This run uses the ASAP7 PDK with modified .lib files. The gates' delay, capacitance and power values were changed, so the results differ from those of the original ASAP7. The other PDK files (.lef, .gds, wire RC) are unchanged.

$ cat src/rtl/display_pkg.sv
// Shared definitions for the multiplexed 7-segment scanner: blank code,
// scan FSM encoding and the default digit-code width.
package display_pkg;

  localparam int DIG_W_DEF = 5;

  // Code that BCD_7segmentos decodes to all segments off.
  localparam logic [4:0] BLANK_CODE = 5'd17;

  typedef enum logic {
    ST_GUARD = 1'b0,
    ST_SHOW  = 1'b1
  } scan_state_t;

endpackage

$ cat src/rtl/BCD_7segmentos.sv
// Digit-code to 7-segment decoder, active-high segments {a,b,c,d,e,f,g}.
// Codes 0-9 light the decimal glyph; every other code (incl. BLANK_CODE) is dark.
module BCD_7segmentos #(
  parameter int W = 5
) (
  input  logic [W-1:0] i_bcd,
  output logic [6:0]   o_seg
);

  // Glyph lookup.
  always_comb begin
    o_seg = 7'b0000000;
    case (i_bcd)
      W'(0):   o_seg = 7'b1111110;
      W'(1):   o_seg = 7'b0110000;
      W'(2):   o_seg = 7'b1101101;
      W'(3):   o_seg = 7'b1111001;
      W'(4):   o_seg = 7'b0110011;
      W'(5):   o_seg = 7'b1011011;
      W'(6):   o_seg = 7'b1011111;
      W'(7):   o_seg = 7'b1110000;
      W'(8):   o_seg = 7'b1111111;
      W'(9):   o_seg = 7'b1111011;
      default: o_seg = 7'b0000000;
    endcase
  end

endmodule

$ cat src/rtl/display_scan.sv
// Multiplexed N-digit 7-segment scanner with guard blanking, double-buffered
// digit load and leading-zero blanking; blinking is built when DISPLAY_SCAN_BLINK_EN is defined.
module display_scan
  import display_pkg::*;
#(
  parameter int N_DIGITS      = 3,
  parameter int DIG_W         = DIG_W_DEF,
  parameter int PRESCALE      = 50000,
  parameter int GUARD         = 16,
  parameter int BLINK_FRAMES  = 64,
  parameter int EN_ACTIVE_LOW = 0
) (
  input  logic                      clk,
  input  logic                      rst_n,
  input  logic [N_DIGITS*DIG_W-1:0] digits,
  input  logic                      update,
  input  logic                      lzb,
  input  logic [N_DIGITS-1:0]       blink_mask,
  output logic [N_DIGITS-1:0]       enable,
  output logic [6:0]                segmentos,
  output logic                      frame_tick
);

  localparam int CNT_W = (PRESCALE > 1) ? $clog2(PRESCALE) : 1;
  localparam int IDX_W = $clog2(N_DIGITS);
  localparam logic [CNT_W-1:0] GUARD_LAST = CNT_W'(GUARD - 1);
  localparam logic [CNT_W-1:0] SHOW_LAST  = CNT_W'(PRESCALE - GUARD - 1);
  localparam logic [CNT_W-1:0] CNT_ONE    = CNT_W'(1);
  localparam logic [IDX_W-1:0] IDX_LAST   = IDX_W'(N_DIGITS - 1);
  localparam logic [IDX_W-1:0] IDX_ONE    = IDX_W'(1);
  localparam logic [DIG_W-1:0] BLANK      = DIG_W'(BLANK_CODE);
  localparam logic [DIG_W-1:0] ZERO       = DIG_W'(0);
  localparam logic [N_DIGITS-1:0] EN_OFF  = (EN_ACTIVE_LOW != 0) ? {N_DIGITS{1'b1}} : {N_DIGITS{1'b0}};
  // With no guard interval the scan lives permanently in SHOW.
  localparam scan_state_t ST_RESET = (GUARD == 0) ? ST_SHOW : ST_GUARD;

  scan_state_t               r_state, w_state_next;
  logic [CNT_W-1:0]          r_cnt, w_cnt_next;
  logic [IDX_W-1:0]          r_idx, w_idx_next;
  logic                      w_frame_start;
  logic [N_DIGITS*DIG_W-1:0] r_pending, r_active, w_pending_next, w_active_next;
  logic [DIG_W-1:0]          r_code, w_code_next, w_sel;
  logic [N_DIGITS-1:0]       r_enable, w_en_next, w_onehot, w_lz;
  logic                      r_frame_tick;
  logic                      w_blank_sel;
  logic                      w_blink_on_next;
  logic [N_DIGITS-1:0]       w_blink_mask_eff;

  // Slot prescaler, guard/show sequencing and slot index.
  always_comb begin
    w_state_next  = r_state;
    w_cnt_next    = r_cnt + CNT_ONE;
    w_idx_next    = r_idx;
    w_frame_start = 1'b0;
    case (r_state)
      ST_GUARD: begin
        if (r_cnt == GUARD_LAST) begin
          w_state_next = ST_SHOW;
          w_cnt_next   = '0;
        end else begin
          w_state_next = ST_GUARD;
        end
      end
      ST_SHOW: begin
        if (r_cnt == SHOW_LAST) begin
          w_state_next = (GUARD == 0) ? ST_SHOW : ST_GUARD;
          w_cnt_next   = '0;
          if (r_idx == IDX_LAST) begin
            w_idx_next    = '0;
            w_frame_start = 1'b1;
          end else begin
            w_idx_next = r_idx + IDX_ONE;
          end
        end else begin
          w_state_next = ST_SHOW;
        end
      end
      default: begin
        w_state_next = ST_RESET;
        w_cnt_next   = '0;
        w_idx_next   = '0;
      end
    endcase
  end

  // Double buffering: the active copy only changes on a frame boundary.
  always_comb begin
    w_pending_next = r_pending;
    w_active_next  = r_active;
    if (update) begin
      w_pending_next = digits;
    end else begin
      w_pending_next = r_pending;
    end
    if (w_frame_start) begin
      w_active_next = r_pending;
    end else begin
      w_active_next = r_active;
    end
  end

`ifdef DISPLAY_SCAN_BLINK_EN
  localparam int BF_W = (BLINK_FRAMES > 1) ? $clog2(BLINK_FRAMES) : 1;
  localparam logic [BF_W-1:0] BF_LAST = BF_W'(BLINK_FRAMES - 1);
  localparam logic [BF_W-1:0] BF_ONE  = BF_W'(1);

  logic [BF_W-1:0] r_blink_cnt, w_blink_cnt_next;
  logic            r_blink_on;

  // Blink phase flips on the frame start that completes each BLINK_FRAMES run.
  always_comb begin
    w_blink_cnt_next = r_blink_cnt;
    w_blink_on_next  = r_blink_on;
    if (w_frame_start) begin
      if (r_blink_cnt == BF_LAST) begin
        w_blink_cnt_next = '0;
        w_blink_on_next  = ~r_blink_on;
      end else begin
        w_blink_cnt_next = r_blink_cnt + BF_ONE;
      end
    end else begin
      w_blink_cnt_next = r_blink_cnt;
    end
  end

  // Blink state registers.
  always_ff @(posedge clk or negedge rst_n) begin
    if (!rst_n) begin
      r_blink_cnt <= '0;
      r_blink_on  <= 1'b1;
    end else begin
      r_blink_cnt <= w_blink_cnt_next;
      r_blink_on  <= w_blink_on_next;
    end
  end

  assign w_blink_mask_eff = blink_mask;
`else
  logic w_unused_blink;
  assign w_unused_blink   = ^blink_mask;
  assign w_blink_on_next  = 1'b1;
  assign w_blink_mask_eff = '0;
`endif

  // w_lz[i]: digits N_DIGITS-1 down to i of the next active buffer are all zero.
  always_comb begin
    w_lz = '0;
    w_lz[N_DIGITS-1] = (w_active_next[(N_DIGITS-1)*DIG_W +: DIG_W] == ZERO);
    for (int i = N_DIGITS - 2; i >= 0; i--) begin
      w_lz[i] = w_lz[i+1] && (w_active_next[i*DIG_W +: DIG_W] == ZERO);
    end
  end

  // Select, blanking and enable for the slot the next cycle will show.
  always_comb begin
    w_sel       = BLANK;
    w_blank_sel = 1'b0;
    w_onehot    = '0;
    w_code_next = BLANK;
    w_en_next   = EN_OFF;
    for (int i = 0; i < N_DIGITS; i++) begin
      if (w_idx_next == IDX_W'(i)) begin
        w_sel       = w_active_next[i*DIG_W +: DIG_W];
        w_blank_sel = (lzb && (i > 0) && w_lz[i]) || (w_blink_mask_eff[i] && !w_blink_on_next);
        w_onehot[N_DIGITS-1-i] = 1'b1;
      end else begin
        w_onehot[N_DIGITS-1-i] = 1'b0;
      end
    end
    if (w_state_next == ST_SHOW) begin
      w_en_next   = w_onehot ^ EN_OFF;
      w_code_next = w_blank_sel ? BLANK : w_sel;
    end else begin
      w_en_next   = EN_OFF;
      w_code_next = BLANK;
    end
  end

  // Scan state, buffers and the select/code output register pair.
  always_ff @(posedge clk or negedge rst_n) begin
    if (!rst_n) begin
      r_state      <= ST_RESET;
      r_cnt        <= '0;
      r_idx        <= '0;
      r_pending    <= {N_DIGITS{BLANK}};
      r_active     <= {N_DIGITS{BLANK}};
      r_code       <= BLANK;
      r_enable     <= EN_OFF;
      r_frame_tick <= 1'b0;
    end else begin
      r_state      <= w_state_next;
      r_cnt        <= w_cnt_next;
      r_idx        <= w_idx_next;
      r_pending    <= w_pending_next;
      r_active     <= w_active_next;
      r_code       <= w_code_next;
      r_enable     <= w_en_next;
      r_frame_tick <= w_frame_start;
    end
  end

  BCD_7segmentos #(
    .W (DIG_W)
  ) u_bcd (
    .i_bcd (r_code),
    .o_seg (segmentos)
  );

  assign enable     = r_enable;
  assign frame_tick = r_frame_tick;

endmodule

$ cat config.mk
export PLATFORM = asap7
export DESIGN_NAME = display_scan
export DESIGN_NICKNAME = d
export VERILOG_FILES = /design/src/rtl/display_pkg.sv /design/src/rtl/BCD_7segmentos.sv /design/src/rtl/display_scan.sv
export SDC_FILE = /design/constraint.sdc
export NUM_CORES = 1
export LEC_CHECK = 0
export BUFFER_PORTS_ARGS = -buffer_cell BUFx2_ASAP7_75t_R
export CORE_UTILIZATION = 30
export CORNER = TC
export DETAILED_ROUTE_END_ITERATION = 7
export PLACE_DENSITY_LB_ADDON = 0.3
export SLEW_MARGIN = 10
export SYNTH_ARGS = -nofsm -noshare
export SYNTH_HDL_FRONTEND = slang
export SYNTH_SLANG_ARGS = --single-unit
export TC_NLDM_LIB_FILES = /design/modified/asap7sc7p5t_AO_RVT_TT_nldm_211120.lib /design/modified/asap7sc7p5t_INVBUF_RVT_TT_nldm_220122.lib /design/modified/asap7sc7p5t_OA_RVT_TT_nldm_211120.lib /design/modified/asap7sc7p5t_SIMPLE_RVT_TT_nldm_211120.lib /design/modified/asap7sc7p5t_SEQ_RVT_TT_nldm_220123.lib
$ cat constraint.sdc
# times in ps, capacitances in fF
create_clock -name clk -period 480 [get_ports clk]
set_input_delay 24 -clock clk [delete_from_list [all_inputs] [get_ports clk]]
set_output_delay 24 -clock clk [all_outputs]
set_load 2 [all_outputs]
$ cat asap7_excerpts/config.mk
# Excerpt of asap7/config.mk
# The design's config.mk overrides what is set with ?=.
export DONT_USE_CELLS          = *x1p*_ASAP7* *xp*_ASAP7*
export DONT_USE_CELLS          += SDF* ICG*
export PLACE_DENSITY ?= 0.60
export MIN_ROUTING_LAYER       ?= M2
export MIN_CLK_ROUTING_LAYER   ?= M4
export MAX_ROUTING_LAYER       ?= M7
$ cat asap7_excerpts/tech.lef
# Excerpt of asap7/lef/asap7_tech_1x_201209.lef
LAYER M1
  TYPE ROUTING ;
  DIRECTION VERTICAL ;
  PITCH 0.036 ;
  WIDTH 0.018 ;
END M1
LAYER M2
  TYPE ROUTING ;
  DIRECTION HORIZONTAL ;
  WIDTH 0.018 ;
  PITCH 0.045 0.036 ;
END M2
LAYER M3
  TYPE ROUTING ;
  DIRECTION VERTICAL ;
  PITCH 0.036 ;
  WIDTH 0.018 ;
END M3
LAYER M4
  TYPE ROUTING ;
  DIRECTION HORIZONTAL ;
  PITCH 0.048 ;
  WIDTH 0.024 ;
END M4
LAYER M5
  TYPE ROUTING ;
  DIRECTION VERTICAL ;
  PITCH 0.048 ;
  WIDTH 0.024 ;
END M5
LAYER M6
  TYPE ROUTING ;
  DIRECTION HORIZONTAL ;
  PITCH 0.064 ;
  WIDTH 0.032 ;
END M6
LAYER M7
  TYPE ROUTING ;
  DIRECTION VERTICAL ;
  PITCH 0.064 ;
  WIDTH 0.032 ;
  TYPE ROUTING ;
  DIRECTION VERTICAL ;
END M7
# Excerpt of asap7/lef/asap7sc7p5t_28_R_1x_220121a.lef
SITE asap7sc7p5t
  CLASS CORE ;
  SIZE 0.054 BY 0.270 ;
END asap7sc7p5t
$ cat asap7_excerpts/setRC.tcl
# Excerpt of asap7/setRC.tcl
# kohm/um and fF/um, for estimates until the routed wires are extracted.
set_layer_rc -layer M2 -resistance 4.62311E-02 -capacitance 1.84542E-01
set_layer_rc -layer M3 -resistance 3.63251E-02 -capacitance 1.53955E-01
set_layer_rc -layer M4 -resistance 2.03083E-02 -capacitance 1.89434E-01
set_layer_rc -layer M5 -resistance 1.93005E-02 -capacitance 1.71593E-01
set_layer_rc -layer M6 -resistance 1.18619E-02 -capacitance 1.76146E-01
set_layer_rc -layer M7 -resistance 1.25311E-02 -capacitance 1.47030E-01
set_wire_rc -signal -resistance 3.23151E-02 -capacitance 1.73323E-01
set_wire_rc -clock -resistance 5.13971E-02 -capacitance 1.44549E-01
$ cat asap7_excerpts/modified/cells.lib
/* Modified .lib (not the original ASAP7 values) */
/* An excerpt, not the whole library; the values are the modified ones that the flow read. It holds,
   for a selection of cell families, the type with the most total area after synthesis (run 1). Some
   cells of the worst setup path after layout (run 1) are included. Some of that path's arcs have
   their delay table, with only the index points near the path's slews and loads. Where several
   tables fit an arc's edges, the slowest sets its delay; tables that set no delay on this path are
   left out. The other tables are samples, cut to their first index points. All files have the units
   and conditions of the first. Other cells, attributes and tables are omitted. */
/* /design/modified/asap7sc7p5t_AO_RVT_TT_nldm_211120.lib (modified) */
library (asap7sc7p5t_AO_RVT_TT_nldm_211120) {
  delay_model : table_lookup;
  capacitive_load_unit (1,ff);
  leakage_power_unit : "1pW";
  time_unit : "1ps";
  voltage_unit : "1V";
  nom_voltage : 0.7;
  lu_table_template (delay_template_7x7_x1) {
    variable_1 : input_net_transition;
    variable_2 : total_output_net_capacitance;
  }
  power_lut_template (power_template_7x7_x1) {
    variable_1 : input_transition_time;
    variable_2 : total_output_net_capacitance;
  }
  cell (AO21x1_ASAP7_75t_R) {
    area : 0.08748;
    leakage_power () {
      value : 116.48;
    }
    pin (Y) {
      direction : output;
      function : "(A1 * A2) + (B)";
      max_capacitance : 46.08;
      internal_power () {
        related_pin : "B";
        when : "(!A1 * !A2)";
        rise_power (power_template_7x7_x1) {
          index_1 ("5, 10, 20");
          index_2 ("0.72, 1.44, 2.88");
          values ( \
            "0.109158, 0.113536, 0.117121", \
            "0.104665, 0.108796, 0.112512", \
            "0.100263, 0.103744, 0.108434" \
          );
        }
      }
    }
    pin (A1) {
      direction : input;
      capacitance : 0.622748;
    }
    pin (A2) {
      direction : input;
      capacitance : 0.638422;
    }
    pin (B) {
      direction : input;
      capacitance : 0.639225;
    }
  }
  cell (AOI21x1_ASAP7_75t_R) {
    area : 0.11664;
    pin (Y) {
      direction : output;
      function : "(!A1 * !B) + (!A2 * !B)";
      max_capacitance : 23.04;
      timing () {
        related_pin : "B";
        timing_sense : negative_unate;
        timing_type : combinational;
        when : "(A1 * !A2)";
        cell_fall (delay_template_7x7_x1) {
          index_1 ("5, 10, 20");
          index_2 ("1.44, 2.88");
          values ( \
            "8.16147, 11.6465", \
            "9.80237, 13.3818", \
            "12.7872, 16.6233" \
          );
        }
      }
    }
    pin (A1) {
      direction : input;
      capacitance : 1.24602;
    }
    pin (A2) {
      direction : input;
      capacitance : 1.07888;
    }
    pin (B) {
      direction : input;
      capacitance : 1.27049;
    }
  }
}
/* /design/modified/asap7sc7p5t_INVBUF_RVT_TT_nldm_220122.lib (modified) */
library (asap7sc7p5t_INVBUF_RVT_TT_nldm_211120) {
  lu_table_template (delay_template_7x7_x1) {
    variable_1 : input_net_transition;
    variable_2 : total_output_net_capacitance;
  }
  cell (BUFx2_ASAP7_75t_R) {
    area : 0.0729;
    leakage_power () {
      value : 72.3058;
    }
    pin (Y) {
      direction : output;
      function : "A";
      max_capacitance : 92.16;
      timing () {
        related_pin : "A";
        timing_sense : positive_unate;
        timing_type : combinational;
        cell_rise (delay_template_7x7_x1) {
          index_1 ("5, 10");
          index_2 ("1.44, 2.88");
          values ( \
            "13.5399, 16.1908", \
            "14.9612, 17.5564" \
          );
        }
      }
    }
    pin (A) {
      direction : input;
      capacitance : 0.609078;
    }
  }
  cell (INVx1_ASAP7_75t_R) {
    area : 0.04374;
    leakage_power () {
      value : 37.3459;
    }
    pin (Y) {
      direction : output;
      function : "!A";
      max_capacitance : 46.08;
    }
    pin (A) {
      direction : input;
      capacitance : 0.539337;
    }
  }
  cell (INVx4_ASAP7_75t_R) {
    area : 0.08748;
    pin (Y) {
      direction : output;
      function : "!A";
      max_capacitance : 184.32;
      timing () {
        related_pin : "A";
        timing_sense : negative_unate;
        timing_type : combinational;
        cell_rise (delay_template_7x7_x1) {
          index_1 ("40, 80");
          index_2 ("5.76, 11.52, 23.04");
          values ( \
            "18.792, 26.0666, 37.2817", \
            "25.4056, 35.5591, 50.274" \
          );
        }
      }
    }
    pin (A) {
      direction : input;
      capacitance : 2.03271;
    }
  }
}
/* /design/modified/asap7sc7p5t_OA_RVT_TT_nldm_211120.lib (modified) */
library (asap7sc7p5t_OA_RVT_TT_nldm_211120) {
  lu_table_template (delay_template_7x7_x1) {
    variable_1 : input_net_transition;
    variable_2 : total_output_net_capacitance;
  }
  cell (OA21x2_ASAP7_75t_R) {
    area : 0.10206;
    leakage_power () {
      value : 184.935;
    }
    pin (Y) {
      direction : output;
      function : "(A1 * B) + (A2 * B)";
      max_capacitance : 92.16;
      timing () {
        related_pin : "A1";
        timing_sense : positive_unate;
        timing_type : combinational;
        cell_rise (delay_template_7x7_x1) {
          index_1 ("5, 10");
          index_2 ("1.44, 2.88, 5.76");
          values ( \
            "18.5107, 21.7472, 27.3646", \
            "19.8454, 23.0797, 28.6901" \
          );
        }
      }
    }
    pin (A1) {
      direction : input;
      capacitance : 0.554684;
    }
    pin (A2) {
      direction : input;
      capacitance : 0.584891;
    }
    pin (B) {
      direction : input;
      capacitance : 0.572654;
    }
  }
}
/* /design/modified/asap7sc7p5t_SIMPLE_RVT_TT_nldm_211120.lib (modified) */
library (asap7sc7p5t_SIMPLE_RVT_TT_nldm_211120) {
  lu_table_template (delay_template_7x7_x1) {
    variable_1 : input_net_transition;
    variable_2 : total_output_net_capacitance;
  }
  power_lut_template (power_template_7x7_x1) {
    variable_1 : input_transition_time;
    variable_2 : total_output_net_capacitance;
  }
  cell (AND2x2_ASAP7_75t_R) {
    area : 0.08748;
    leakage_power () {
      value : 77.8887;
    }
    pin (Y) {
      direction : output;
      function : "(A * B)";
      max_capacitance : 92.16;
      internal_power () {
        related_pin : "B";
        rise_power (power_template_7x7_x1) {
          index_1 ("5, 10, 20");
          index_2 ("1.44, 2.88, 5.76");
          values ( \
            "0.213618, 0.223289, 0.233192", \
            "0.209492, 0.219057, 0.229187", \
            "0.20206, 0.207611, 0.216445" \
          );
        }
      }
    }
    pin (A) {
      direction : input;
      capacitance : 0.425327;
    }
    pin (B) {
      direction : input;
      capacitance : 0.463163;
    }
  }
  cell (AND2x4_ASAP7_75t_R) {
    area : 0.1458;
    pin (Y) {
      direction : output;
      function : "(A * B)";
      max_capacitance : 184.32;
      timing () {
        related_pin : "B";
        timing_sense : positive_unate;
        timing_type : combinational;
        cell_rise (delay_template_7x7_x1) {
          index_1 ("40, 80");
          index_2 ("2.88, 5.76, 11.52");
          values ( \
            "32.5135, 36.7231, 44.0613", \
            "39.9912, 44.2425, 51.4832" \
          );
        }
      }
    }
    pin (A) {
      direction : input;
      capacitance : 0.900082;
    }
    pin (B) {
      direction : input;
      capacitance : 0.868047;
    }
  }
  cell (NAND2x1_ASAP7_75t_R) {
    area : 0.08748;
    leakage_power () {
      value : 50.1795;
    }
    pin (Y) {
      direction : output;
      function : "(!A) + (!B)";
      max_capacitance : 46.08;
      timing () {
        related_pin : "A";
        timing_sense : negative_unate;
        timing_type : combinational;
        cell_rise (delay_template_7x7_x1) {
          index_1 ("5, 10, 20");
          index_2 ("0.72, 1.44");
          values ( \
            "9.6507, 12.4074", \
            "11.246, 14.0932", \
            "14.6482, 17.4417" \
          );
        }
      }
    }
    pin (A) {
      direction : input;
      capacitance : 1.0892;
    }
    pin (B) {
      direction : input;
      capacitance : 1.08936;
    }
  }
  cell (NOR2x1_ASAP7_75t_R) {
    area : 0.08748;
    leakage_power () {
      value : 82.0628;
    }
    pin (Y) {
      direction : output;
      function : "(!A * !B)";
      max_capacitance : 46.08;
      timing () {
        related_pin : "A";
        timing_sense : negative_unate;
        timing_type : combinational;
        cell_rise (delay_template_7x7_x1) {
          index_1 ("5, 10, 20");
          index_2 ("0.72, 1.44, 2.88");
          values ( \
            "6.7422, 8.78036, 12.7955", \
            "7.83449, 9.88874, 13.9248", \
            "9.56874, 11.8546, 15.9123" \
          );
        }
      }
    }
    pin (A) {
      direction : input;
      capacitance : 1.12152;
    }
    pin (B) {
      direction : input;
      capacitance : 1.13924;
    }
  }
  cell (OR2x2_ASAP7_75t_R) {
    area : 0.08748;
    pin (Y) {
      direction : output;
      function : "(A) + (B)";
      max_capacitance : 92.16;
      timing () {
        related_pin : "A";
        timing_sense : positive_unate;
        timing_type : combinational;
        cell_fall (delay_template_7x7_x1) {
          index_1 ("10, 20, 40, 80");
          index_2 ("11.52, 23.04, 46.08");
          values ( \
            "39.8801, 57.2248, 91.404", \
            "42.2555, 59.5838, 93.7682", \
            "46.5078, 63.8231, 98.0125", \
            "53.3131, 70.688, 104.867" \
          );
        }
      }
    }
    pin (A) {
      direction : input;
      capacitance : 0.420575;
    }
    pin (B) {
      direction : input;
      capacitance : 0.432234;
    }
  }
  cell (OR4x1_ASAP7_75t_R) {
    area : 0.10206;
    leakage_power () {
      value : 52.4079;
    }
    pin (Y) {
      direction : output;
      function : "(A) + (B) + (C) + (D)";
      max_capacitance : 46.08;
    }
    pin (A) {
      direction : input;
      capacitance : 0.494825;
    }
    pin (B) {
      direction : input;
      capacitance : 0.45804;
    }
    pin (C) {
      direction : input;
      capacitance : 0.454655;
    }
    pin (D) {
      direction : input;
      capacitance : 0.470803;
    }
  }
  cell (TIEHIx1_ASAP7_75t_R) {
    area : 0.04374;
    leakage_power () {
      value : 0.464721;
    }
    pin (H) {
      direction : output;
      function : "1";
    }
  }
  cell (XOR2x2_ASAP7_75t_R) {
    area : 0.16038;
    leakage_power () {
      value : 227.33;
    }
    pin (Y) {
      direction : output;
      function : "(A * !B) + (!A * B)";
      max_capacitance : 92.16;
      timing () {
        related_pin : "A";
        timing_sense : positive_unate;
        timing_type : combinational;
        when : "!B";
        cell_rise (delay_template_7x7_x1) {
          index_1 ("5, 10, 20");
          index_2 ("1.44, 2.88, 5.76");
          values ( \
            "18.1419, 21.2187, 26.4918", \
            "19.0919, 22.1666, 27.4396", \
            "20.8535, 23.9139, 29.1685" \
          );
        }
      }
    }
    pin (A) {
      direction : input;
      capacitance : 0.948462;
    }
    pin (B) {
      direction : input;
      capacitance : 1.00119;
    }
  }
}
/* /design/modified/asap7sc7p5t_SEQ_RVT_TT_nldm_220123.lib (modified) */
library (asap7sc7p5t_SEQ_RVT_TT_nldm_220123) {
  lu_table_template (delay_template_7x7) {
    variable_1 : input_net_transition;
    variable_2 : total_output_net_capacitance;
  }
  power_lut_template (passive_power_template_7x1) {
    variable_1 : input_transition_time;
  }
  cell (DFFASRHQNx1_ASAP7_75t_R) {
    area : 0.37908;
    leakage_power () {
      value : 282.784;
    }
    pin (QN) {
      direction : output;
      function : "IQN";
      max_capacitance : 46.08;
      timing () {
        related_pin : "CLK";
        timing_sense : non_unate;
        timing_type : rising_edge;
        cell_fall (delay_template_7x7) {
          index_1 ("10, 20, 40");
          index_2 ("2.88, 5.76, 11.52");
          values ( \
            "55.8458, 66.7233, 84.2351", \
            "58.568, 69.4475, 86.9608", \
            "63.1589, 74.0416, 91.5673" \
          );
        }
      }
    }
    pin (CLK) {
      direction : input;
      capacitance : 0.416609;
      internal_power () {
        when : "(!D * !RESETN * !SETN * !QN)";
        rise_power (passive_power_template_7x1) {
          index_1 ("5, 10, 20");
          values ( \
            "0.296386, 0.29316, 0.287743" \
          );
        }
      }
    }
    pin (D) {
      direction : input;
      capacitance : 0.505511;
    }
    pin (RESETN) {
      direction : input;
      capacitance : 0.665811;
    }
    pin (SETN) {
      direction : input;
      capacitance : 0.971505;
    }
    ff (IQN,IQNN) {
      clear : "!SETN";
      clocked_on : "CLK";
      next_state : "!D";
      preset : "!RESETN";
    }
  }
}
(results with the modified .lib)
; ---- Use of the excerpt's cells after synthesis (run 1)
[synth_cells_by_type]
columns = cell_type, n, area_um2
row1 = DFFASRHQNx1, 58, 21.987
row2 = AO21x1, 30, 2.624
row3 = AND2x2, 28, 2.449
row4 = AOI21x1, 15, 1.750
row5 = NOR2x1, 19, 1.662
row6 = OA21x2, 16, 1.633
row7 = XOR2x2, 6, 0.962
row8 = INVx1, 21, 0.919
row9 = OR4x1, 9, 0.919
row10 = NAND2x1, 10, 0.875
row11 = BUFx2, 10, 0.729
row12 = OR2x2, 4, 0.350
row13 = AND2x4, 1, 0.146
row14 = INVx4, 1, 0.087
row15 = TIEHIx1, 1, 0.044
row16 = types not in the excerpt (14), 58, 6.371
row17 = total, 287, 43.507

; ---- Slew, load and delay along the final worst setup path (run 1)
; Extracted parasitics: loads include the wires, and delays are computed at the effective capacitance, not at the whole load.
[layout_path_start]
path_type = reg-to-reg
launch_clk_at_ps = 47.0
[layout_path_arcs]
columns = cell_type, pins, edge_in_out, input_wire_delay_ps, input_transition_ps, output_load_fF, cell_delay_ps, t_out_ps
row1 = DFFASRHQNx1, CLK -> QN, rise -> fall, 0.0, 14.6, 4.52, 63.2, 110.2
row2 = OR4x1, B -> Y, fall -> fall, 0.2, 41.4, 3.03, 48.7, 159.1
row3 = OR5x1, C -> Y, fall -> fall, 0.5, 28.1, 3.12, 54.7, 214.2
row4 = OR2x2, A -> Y, fall -> fall, 1.0, 31.6, 19.91, 54.3, 269.6
row5 = INVx4, A -> Y, fall -> rise, 5.0, 74.3, 12.33, 34.2, 308.8
row6 = AND2x4, B -> Y, rise -> rise, 2.0, 44.3, 1.42, 31.2, 341.9
row7 = AOI21x1, B -> Y, rise -> fall, 0.1, 10.8, 1.56, 10.3, 352.4
row8 = AO32x1, B2 -> Y, fall -> fall, 0.2, 25.5, 0.87, 34.3, 386.9
row9 = OR4x1, D -> Y, fall -> fall, 0.1, 12.3, 0.97, 35.9, 422.9
[layout_capture]
arrival_ps = 423.1
required_ps = 521.9
path_slack_ps = 98.8

(results with the modified .lib)
==> results of run 1 <==
## per-layer routing
metal	wire length (um)	vias to the layer above	global-route usage
M7	0	-	0
M6	0	0	0
M5	22	0	0.02344
M4	50	20	0.01659
M3	331	100	0.08513
M2	314	1543	0.1154
M1	-	1129	-
## worst max path at each step
stage	end	slack (ps)	cells past startpoint
after detailed placement	r_code[4]$_DFF_PN1_	103	8
final	r_code[0]$_DFF_PN1_	99	8
after CTS	r_code[4]$_DFF_PN1_	99	8
after global routing	r_code[4]$_DFF_PN1_	88	8
after global placement	r_code[4]$_DFF_PN1_	104	8
after floorplan	r_cnt[15]$_DFF_PN0_	143	7
## layout make-up
class / instances / area (um^2)
fillers: 697 / 89.77
flip-flops and latches: 58 / 21.99
multi-input cells: 194 / 19.54
repair buffers: 45 / 3.295
well taps: 88 / 2.566
tie cells: 58 / 2.537
clock buffers: 14 / 1.502
inverters: 23 / 1.064
clock inverters: 2 / 0.1604
## Yosys cell counts
cell type / count / area, um^2
AND2x2: 28 / 2.449
AND2x4: 1 / 0.1458
AND3x1: 15 / 1.312
AND4x1: 6 / 0.6124
AO21x1: 30 / 2.624
AO22x1: 1 / 0.1312
AO32x1: 4 / 0.4666
AOI211x1: 1 / 0.1750
AOI21x1: 15 / 1.750
BUFx2: 10 / 0.7290
BUFx6f: 1 / 0.1458
DFFASRHQNx1: 58 / 21.99
INVx1: 21 / 0.9185
INVx2: 1 / 0.05832
INVx4: 1 / 0.08748
NAND2x1: 10 / 0.8748
NOR2x1: 19 / 1.662
NOR3x1: 1 / 0.1604
OA211x2: 5 / 0.5832
OA21x2: 16 / 1.633
OA22x2: 1 / 0.1458
OAI21x1: 9 / 1.050
OR2x2: 4 / 0.3499
OR3x1: 7 / 0.6124
OR4x1: 9 / 0.9185
OR5x1: 1 / 0.1166
TIEHIx1: 1 / 0.04374
XNOR2x2: 5 / 0.8019
XOR2x2: 6 / 0.9623
## sequential cells by signal, indices dropped and copies added (netlist names)
register	cells
r_idx	2
enable	3
r_code	5
r_active	15
r_pending	15
r_state	1
frame_tick	1
r_cnt	16
## power by group through the flow
stage | Clock [mW] | Sequential [mW] | Combinational [mW]
2_1_floorplan | 0 | 0.109 | 0.0101
3_3_place_gp | 0 | 0.109 | 0.0160
3_5_place_dp | 0 | 0.109 | 0.0160
4_1_cts | 0.130 | 0.107 | 0.0188
5_1_grt | 0.135 | 0.107 | 0.0201
6_report | 0.127 | 0.107 | 0.0187
## cell families (layout without fill, tap and decap cells)
group	Yosys count	after routing	share of synthesized area
buffers and inverters	34	84	0.04457
DFF	58	58	0.5054
and+or+nand+nor	101	101	0.2118
AOI/OAI and AO/OA	82	82	0.1967
xor gates and xnor gates	11	11	0.04055
other	1	58	0.001005
## stage by stage
step | setup slack [ps] | cell area, um^2 | hold WS [ps]
3_3_place_gp | 103.5 | 49.89 | 45.07
2_1_floorplan | 142.7 | 46.00 | 2.399
4_1_cts | 99.27 | 52.65 | 4.953
5_1_grt | 87.91 | 52.65 | 3.215
6_report | 98.83 | 52.65 | 6.838
3_5_place_dp | 102.6 | 49.89 | 45.27
## repair_timing
item                                   4_1_cts  5_1_grt
hold buffers                                15        0
endpoints found under the hold margin       15        0
gates resized for setup                      0        0
## critical path, stage by stage (launching register included)
cell and delay [ps]:
DFFASRHQNx1 63, OR4x1 49, OR5x1 55, OR2x2 54, INVx4 34, AND2x4 31
AOI21x1 10, AO32x1 34, OR4x1 36
==> summary.txt, run 1 <==
Synth
  • Sequential area share after synthesis: 0.5054
  • Synthesized area: 43.51 um^2
  • Post-synthesis register bit count: 58
  • Synth cell types: 29
  • YS warnings: 1
  • Post-Syn Instances: 287
  • Mean area per synthesized cell: between 0.15 and 0.2 um^2

Final layout
  • Share of cells above drive strength 1: 0.3274
  • Final Non-Filler Cells: just under 500
  • Final core utilization: 0.3697
  • Most frequent cells in the layout: DFFASRHQNx1, TIEHIx1, BUFx2
  • Nets@finish: roughly 400
  • # diodes: 0
  • Area Growth Syn to Fin: 21.01%

Die
  • Row Count: 44
  • IO Pins: 33
  • Initial Utilization: 0.3055
  • Total die area: 197.2 um^2
  • Core area: 142.4 um^2
  • Chip Width: 14.04 um
  • Die Y: 14.04 um

Clocking
  • H-tree Lvls: 3
  • Clock Latency Late Sink: roughly 48 ps
  • Postcts setup bufs: 0
  • CTS max path bufs: 2
  • CTS tree: built
  • CTS clk-pin slew, worst paths: 15 ps
  • Total CTS buffers: 9
  • CTS sink count: 58
  • Root Driver: BUFx4

Place
  • Gpl congestion: approximately 0.53
  • # port buffers: 29
  • Post-DP HPWL: 522.8 um
  • Placed cell count: between 400 and 500

Power and ir drop
  • Switch share: 0.2431
  • Total power: 0.2529 mW
  • Pwr/cell area: between 4000 and 5000 nW/um^2
  • Combinational share of power: 0.074
  • VDD IR-drop max: ~0.0013 V
  • Clock share of power: 0.504
  • Pint: ~0.19 mW
  • Leak: 33.67 nW
  • Psw: just over 0.06 mW
  • Seq pwr share: 0.422

Timing
  • RSZ-0062 raised after global routing: no
  • Final hold vios: 0
  • Fmax: 2624 MHz
  • Clock Skews: between 2 and 3 ps
  • Relative slew slack: 0.3602
  • Final period utilization: 0.7941
  • Tmin final: approximately 380 ps
  • Actual slew at the worst max-slew pin: 204.7 ps
  • Slew Limit Fails: 0
  • Setup violators final: 0
  • Setup tns final: 0 ps

Outcome
  • Status: complete, no violations

Route
  • Vias: approximately 2,800
  • Final WL: roughly 720 um
  • Initial DRC count: just under 60
  • DRC viols: 0
  • ANT nets after route: 0
  • Drt wl/cell: around 1.5 um
  • Via/cell ratio: 5.793
  • First-pass DRT Iterations: 4

Setup path
  • CP required: between 500 and 600 ps
  • Crit path launch: r_cnt[0]$_DFF_PN0_
  • Reg-to-reg endpoint: r_code[0]$_DFF_PN1_
  • Crit path kind: flip-flop to flip-flop
  • Worst path arrival time: between 400 and 500 ps
  • Worst Setup Start Kind: flip-flop
  • Critical Path Sink Type: flip-flop
  • CP Max Fanout: 19
  • R2r setup slk: approximately 100 ps
  • Worst reg2reg path startpoint: r_cnt[0]$_DFF_PN0_
  • R2R cell count: 8

Worst hold path
  • Hold Crit Depth: 3
  • Worst Hold Launch: digits[12]
  • Worst hold path class: primary input to flip-flop
  • Worst Hold End: r_pending[12]$_DFFE_PN0P_

Global route
  • Vias in the first global route: about 2,600
  • Overall routing resource usage: 0.04861
  • Pin count of the biggest net entering global routing: 59
  • GRT overflow: 0
  • Global-route wire length before repair: approximately 1200 um

Flow run
  • Max-Cap Viols: 0
No activity file was read; power rests on OpenSTA's default activity.
==> inputs of run 2 (changes only) <==
Settings changed: ABC_AREA set to 1.
Clock period 480 ps to 341 ps, I/O delays scaled along.
(results with the modified .lib)
==> run 2 against run 1 <==
Compared with the run above:
- non-clock buffer count is 18 higher
- sequential cell count stayed put
- global-route usage is 0.19 points lower
- sequential share of layout area is 4.6 points lower
- setup slack got worse by 33 ps
- synthesized area increased by 11%
- cell count rose by 13%
- synthesized cell count grew 13%
- via count grew 3.7%
- routed wire length is 4.2% higher
==> summary.txt, run 2 <==
Setup path
  • CP max stage delay: 65 ps
  • CP required: approximately 370 ps
  • Critical Path Sink Type: flip-flop
  • Worst reg2reg path startpoint: r_cnt[10]$_DFF_PN0_
  • CP Max Fanout: 8
  • Worst path arrival time: between 300 and 400 ps
  • Buf+Inv Stages, Crit Path: 2
  • Worst Setup Start Kind: flip-flop
  • Critical-path cell list: NAND2x2, NOR2x2, INVx3, NOR2x2, NAND3x2, BUFx3, NOR3x1, NOR2x1, NAND2x1, NOR3x1, NOR2x1, OAI21x1
  • Crit path launch: r_cnt[10]$_DFF_PN0_
  • Crit-path slowest cell: DFFASRHQNx1
  • Crit path kind: flip-flop to flip-flop
  • Delay-heaviest family, CP: simple AND/OR/NAND/NOR gates

Final layout
  • Nets@finish: around 470
  • Reg with most FFs: r_cnt
  • # diodes: 0
  • Area Growth Syn to Fin: 22.13%
  • Max FFs per register: 16
  • Commonest non-fill, non-tap cell in the layout: NOR2x1
  • Share of cells above drive strength 1: 0.3437
  • Top flop regs: r_cnt (16), r_active (15), r_pending (15)
  • Most frequent cells in the layout: NOR2x1, BUFx2, DFFASRHQNx1, TIEHIx1, INVx1

Power and ir drop
  • Leak: between 30 and 40 nW
  • Switch share: 0.2568
  • Combinational share of power: 0.091
  • Psw: between 0.09 and 0.1 mW
  • Seq pwr share: 0.425
  • Clock share of power: 0.485
  • Pint: roughly 0.26 mW
  • Pwr/cell area: approximately 6000 nW/um^2
  • VDD IR-drop max: approximately 0.0016 V

Route
  • Via/cell ratio: ~5.3
  • Final WL: roughly 750 um
  • Drt wl/cell: roughly 1.4 um
  • ANT nets after route: 0
  • First-pass DRT Iterations: 2
  • Vias: approximately 2,900
  • Initial DRC count: 52
  • DRC viols: 0

Global route
  • Global-route wire length before repair: between 1000 and 1500 um
  • Vias in the first global route: between 2,000 and 3,000
  • GRT overflow: 0
  • Overall routing resource usage: 0.04669
  • Pin count of the biggest net entering global routing: 48

Timing
  • Fmax: approximately 3600 MHz
  • Tmin final: approximately 270 ps
  • Fin Hold WS: 7.860 ps
  • RSZ-0062 raised after global routing: no
  • Clock Skews: about 3.3 ps
  • Final period utilization: 0.8063
  • Setup tns final: 0 ps
  • Slew Limit Fails: 0
  • Setup violators final: 0
  • Relative slew slack: 0.4300
  • Final hold vios: 0
  • Actual slew at the worst max-slew pin: roughly 180 ps

Die
  • Initial Utilization: 0.3085
  • IO Pins: 33
  • Die Y: between 10 and 15 um
  • Chip Width: around 15 um
  • Row Count: 46
  • Core area: approximately 160 um^2
  • Total die area: roughly 220 um^2

Clocking
  • Total CTS buffers: 9
  • CTS clk-pin slew, worst paths: approximately 15 ps
  • H-tree Lvls: 3
  • Root Driver: BUFx4
  • CTS tree: built
  • CTS sink count: between 50 and 60
  • Clock Latency Late Sink: approximately 48 ps
  • CTS max path bufs: 2

Worst hold path
  • Worst hold path class: primary input to async pin

Synth
  • Post-synthesis register bit count: just under 60
  • Commonest cells post-synth: NOR2x1, DFFASRHQNx1, INVx1
  • Synth top area share: 0.4541
  • Ys async rst share: 1.000
  • Most area-consuming cells after synthesis: DFFASRHQNx1, NOR2x1, NOR2x2, AO21x1, NAND2x2
  • Mean area per synthesized cell: ~0.15 um^2
  • Sequential area share after synthesis: 0.4541
  • Synth cell types: 36
  • Area leader, netlist: DFFASRHQNx1
  • Top-count cell post-synth: NOR2x1
  • Dominant synthesized flop cell: DFFASRHQNx1
  • YS warnings: 1
  • Post-Syn Instances: around 320
  • Synthesized area: about 48 um^2

Place
  • Post-DP HPWL: 570.2 um
  • Gpl congestion: about 0.52
  • # port buffers: 29

Outcome
  • Status: complete, no violations

Flow run
  • Max-Cap Viols: 0
-- run 2: changes by cell type in the layout (fill, tap and decap cells not counted), sizes merged, moves of 6 or more --
cell / change
OA21: -6
OR4: -8
NAND2: +17
AND2: -24
INV: +26
BUF: +17
NOR3: +12
AND3: -6
NOR2: +59
-- run 2: path summary, 6_finish.rpt --
| check | endpoint | slack, ps | cells after the start |
|---|---|---|---|
| setup / recovery | r_code[0]$_DFF_PN1_ | 66 | 12 |
| hold / removal | r_cnt[12]$_DFF_PN0_ | 8 | 2 |
| setup reg to reg | r_code[0]$_DFF_PN1_ | 66 | 12 |
| hold reg to reg | r_cnt[0]$_DFF_PN0_ | 47 | 0 |
| max in group asynchronous | r_pending[14]$_DFFE_PN1P_ | 253 | 2 |
| min in group clk | r_pending[0]$_DFFE_PN1P_ | 12 | 4 |
-- run 2: kinds of logic (layout without fill, tap and decap cells) --
logic type	count (synthesis)	after routing	synth area share
DFF	58	58	0.4541
xor gates and xnor gates	11	11	0.03674
and+or+nand+nor	143	143	0.3300
AOI/OAI and AO/OA	54	54	0.1114
buffers and inverters	56	127	0.06685
other	1	58	0.0009033
-- run 2: power by group through the flow --
stage                     clock network (mW)  registers, mW  logic, mW
after global placement                     0          0.153     0.0242
after detailed placement                   0          0.153     0.0243
after floorplan                            0          0.153     0.0153
after global routing                   0.182          0.150     0.0342
final                                  0.171          0.150     0.0321
after CTS                              0.176          0.150     0.0319
-- run 2: timing repair --
item / in CTS / in global routing
hold endpoints to repair: 15 / 2
setup endpoints to repair: 0 / 0
setup buffers: 0 / 0
resized for setup: 0 / 0
hold buffers: 30 / 1
-- run 2: per-layer routing --
layer | up-vias | GRT usage | wire length [um]
M7 | - | 0 | 0
M6 | 0 | 0 | 0
M5 | 0 | 0.02289 | 25
M4 | 20 | 0.01359 | 36
M3 | 79 | 0.08111 | 342
M2 | 1605 | 0.1137 | 344
M1 | 1191 | - | -
-- run 2: metrics by stage --
step | cells | power, mW | setup WS (ps) | area, um^2 | util
after floorplan | 380 | 0.1681 | 88.24 | 50.91 | -
after global placement | 497 | 0.1776 | 66.95 | 55.32 | 0.3525
after detailed placement | 497 | 0.1777 | 64.24 | 55.32 | 0.3525
after CTS | 542 | 0.3575 | 67.12 | 59.06 | 0.3763
after global routing | 543 | 0.3666 | 54.20 | 59.14 | 0.3768
final | 543 | 0.3533 | 66.04 | 59.14 | 0.3768
-- run 2: area by class of cell --
class                           instances  area [um^2]
Timing Repair Buffer                   63        4.636
Clock inverter                          2       0.1750
Clock buffer                           13        1.385
Sequential cell                        58        21.99
Fill cell                             753        97.80
Tap cell                               92        2.683
Inverter                               49        2.581
Multi-Input combinational cell        208        23.15
Tie cell                               58        2.537
==> inputs of run 3 (changes only) <==
Clock period 341 ps to 290 ps, I/O delays scaled along.
(results with the modified .lib)
==> run 3 against run 2 <==
Compared with the run above:
- fmax grew 0.45%
- first-iteration DRC count shrank 56%
- die area is the same
- clock skew grew 0.34 ps
- largest power group unchanged
- critical path depth is the same
- sequential cell count is the same
- count of clock-buffer cells in the layout shrank 1
==> summary.txt, run 3 (synthesis results as in run 2) <==
Die
  • Chip Width: roughly 15 um
  • Die Y: between 10 and 15 um
  • IO Pins: 33
  • Row Count: between 40 and 50
  • Initial Utilization: 0.3085
  • Total die area: approximately 220 um^2
  • Core area: 156.9 um^2

Clocking
  • CTS sink count: 58
  • H-tree Lvls: 3
  • Resize count post-CTS: 0
  • Root Driver: BUFx4
  • CTS max path bufs: 2
  • Clock Latency Late Sink: about 48 ps
  • CTS tree: built
  • CTS clk-pin slew, worst paths: roughly 16 ps
  • Post-CTS Hold Buffers: 31
  • Postcts setup bufs: 0
  • Total CTS buffers: 9

Place
  • # port buffers: 29
  • Placed cell count: between 400 and 500
  • DP Area: about 55 um^2
  • Gpl congestion: approximately 0.52
  • Post-DP HPWL: a little under 600 um

Timing
  • Slew Limit Fails: 0
  • Final hold vios: 0
  • RSZ-0062 raised after global routing: no
  • Actual slew at the worst max-slew pin: 148.3 ps
  • Clock Skews: 3.615 ps
  • Setup tns final: 0 ps
  • Setup violators final: 0
  • Fmax: roughly 3700 MHz
  • Relative slew slack: 0.5366
  • Tmin final: 273.7 ps
  • Final period utilization: 0.9439

Route
  • Routed wl M4: 49 um
  • Final WL: between 700 and 800 um
  • ANT nets after route: 0
  • Via/cell ratio: between 5 and 6
  • DRC viols: 0
  • Routed M3 length: 353 um
  • Initial DRC count: 23
  • First-pass DRT Iterations: 2
  • Vias: around 3,000
  • Wl on M2: approximately 340 um
  • Drt wl/cell: about 1.4 um

Global route
  • Global-route wire length before repair: roughly 1300 um
  • GRT overflow: 0
  • Vias in the first global route: about 2,900
  • Pin count of the biggest net entering global routing: 41
  • Overall routing resource usage: 0.04731

Final layout
  • Max FFs per register: 16
  • # diodes: 0
  • Final Non-Filler Cells: 545
  • FF/Latch Area: approximately 22 um^2
  • Most frequent cells in the layout: NOR2x1, BUFx2, DFFASRHQNx1, TIEHIx1, INVx1
  • Top flop regs: r_cnt (16), r_active (15), r_pending (15)
  • Nets@finish: around 470
  • Area Growth Syn to Fin: 22.22%
  • Final Cell Area: 59.18 um^2
  • Fillers: between 700 and 800
  • Reg with most FFs: r_cnt
  • Area of the multi-input gates: 23.15 um^2
  • Commonest non-fill, non-tap cell in the layout: NOR2x1
  • Share of cells above drive strength 1: 0.3422

Setup path
  • CP required: 321 ps
  • Critical Path Sink Type: flip-flop
  • Worst path arrival time: around 300 ps
  • CP Max Fanout: 16
  • Buf+Inv Stages, Crit Path: 1
  • Critical-path cell list: NOR2x2, INVx1, NOR2x1, NAND2x1, NOR3x2, NOR2x1, NOR2x2, NAND2x2, OAI21x1, NOR2x1, NOR2x1, OAI21x1
  • Crit path kind: flip-flop to flip-flop
  • CP max stage delay: between 60 and 70 ps
  • Worst Setup Start Kind: flip-flop
  • Crit-path slowest cell: DFFASRHQNx1
  • Most frequent CP cell: NOR2x1
  • Delay-heaviest family, CP: simple AND/OR/NAND/NOR gates

Power and ir drop
  • Leak: between 30 and 40 nW
  • Psw: about 0.10 mW
  • Seq pwr share: 0.439
  • Combinational share of power: 0.094
  • Total power: approximately 0.40 mW
  • Clock share of power: 0.467
  • Switch share: 0.2523
  • Pint: around 0.30 mW
  • Pwr/cell area: 6791 nW/um^2
  • VDD IR-drop max: between 0.002 and 0.0025 V

Flow run
  • Max-Cap Viols: 0

Worst hold path
  • Worst hold path class: primary input to async pin

Outcome
  • Status: complete, no violations
==> run 3: changes by cell type in the layout (fill, tap and decap cells not counted), sizes merged <==
cell / delta
BUF: +1
INV: +1
==> run 3: cell type report <==
| class | instances | share of cell area |
|---|---|---|
| inverters | 49 | 0.04361 |
| clock inverters | 3 | 0.002710 |
| repair buffers | 65 | 0.08130 |
| flip-flops and latches | 58 | 0.3715 |
| clock buffers | 12 | 0.02143 |
| multi-input cells | 208 | 0.3912 |
| tie cells | 58 | 0.04287 |
| well taps | 92 | 0.04533 |
==> run 3: metrics by stage <==
stage               utilization  setup slack [ps]  hold slack, ps
finish                   0.3771             16.28           6.830
floorplan                     -             37.24          -7.101
global placement         0.3536             19.42           35.59
global route             0.3771             1.503           7.592
detailed placement       0.3536             17.00           35.81
CTS                      0.3771             15.05           8.761
==> run 3: power groups by stage <==
stage          Clock [mW]  Combinational (mW)  Sequential [mW]
5_1_grt             0.200              0.0403            0.177
6_report            0.188              0.0378            0.176
3_5_place_dp            0              0.0287            0.180
2_1_floorplan           0              0.0180            0.180
4_1_cts             0.192              0.0379            0.177
3_3_place_gp            0              0.0284            0.180
==> run 3: final timing paths <==
check / from / end / slack (ps) / depth (start not counted)
setup / recovery: r_cnt[4]$_DFF_PN0_ / r_code[4]$_DFF_PN1_ / 16 / 12
hold / removal: rst_n / enable[2]$_DFF_PN0_ / 7 / 2
setup reg to reg: r_cnt[4]$_DFF_PN0_ / r_code[4]$_DFF_PN1_ / 16 / 12
hold reg to reg: r_cnt[0]$_DFF_PN0_ / r_cnt[0]$_DFF_PN0_ / 48 / 0
max in group asynchronous: rst_n / r_cnt[8]$_DFF_PN0_ / 206 / 3
min in group clk: digits[7] / r_pending[7]$_DFFE_PN0P_ / 10 / 4
==> run 3: routing by layer <==
| metal | up-vias | share of wire | track usage |
|---|---|---|---|
| M3 | 87 | 0.46 | 0.08482 |
| M5 | 0 | 0.028 | 0.01862 |
| M2 | 1649 | 0.44 | 0.1128 |
| M4 | 14 | 0.064 | 0.01731 |
| M6 | 0 | 0 | 0 |
| M1 | 1195 | - | - |
| M7 | - | 0 | 0 |
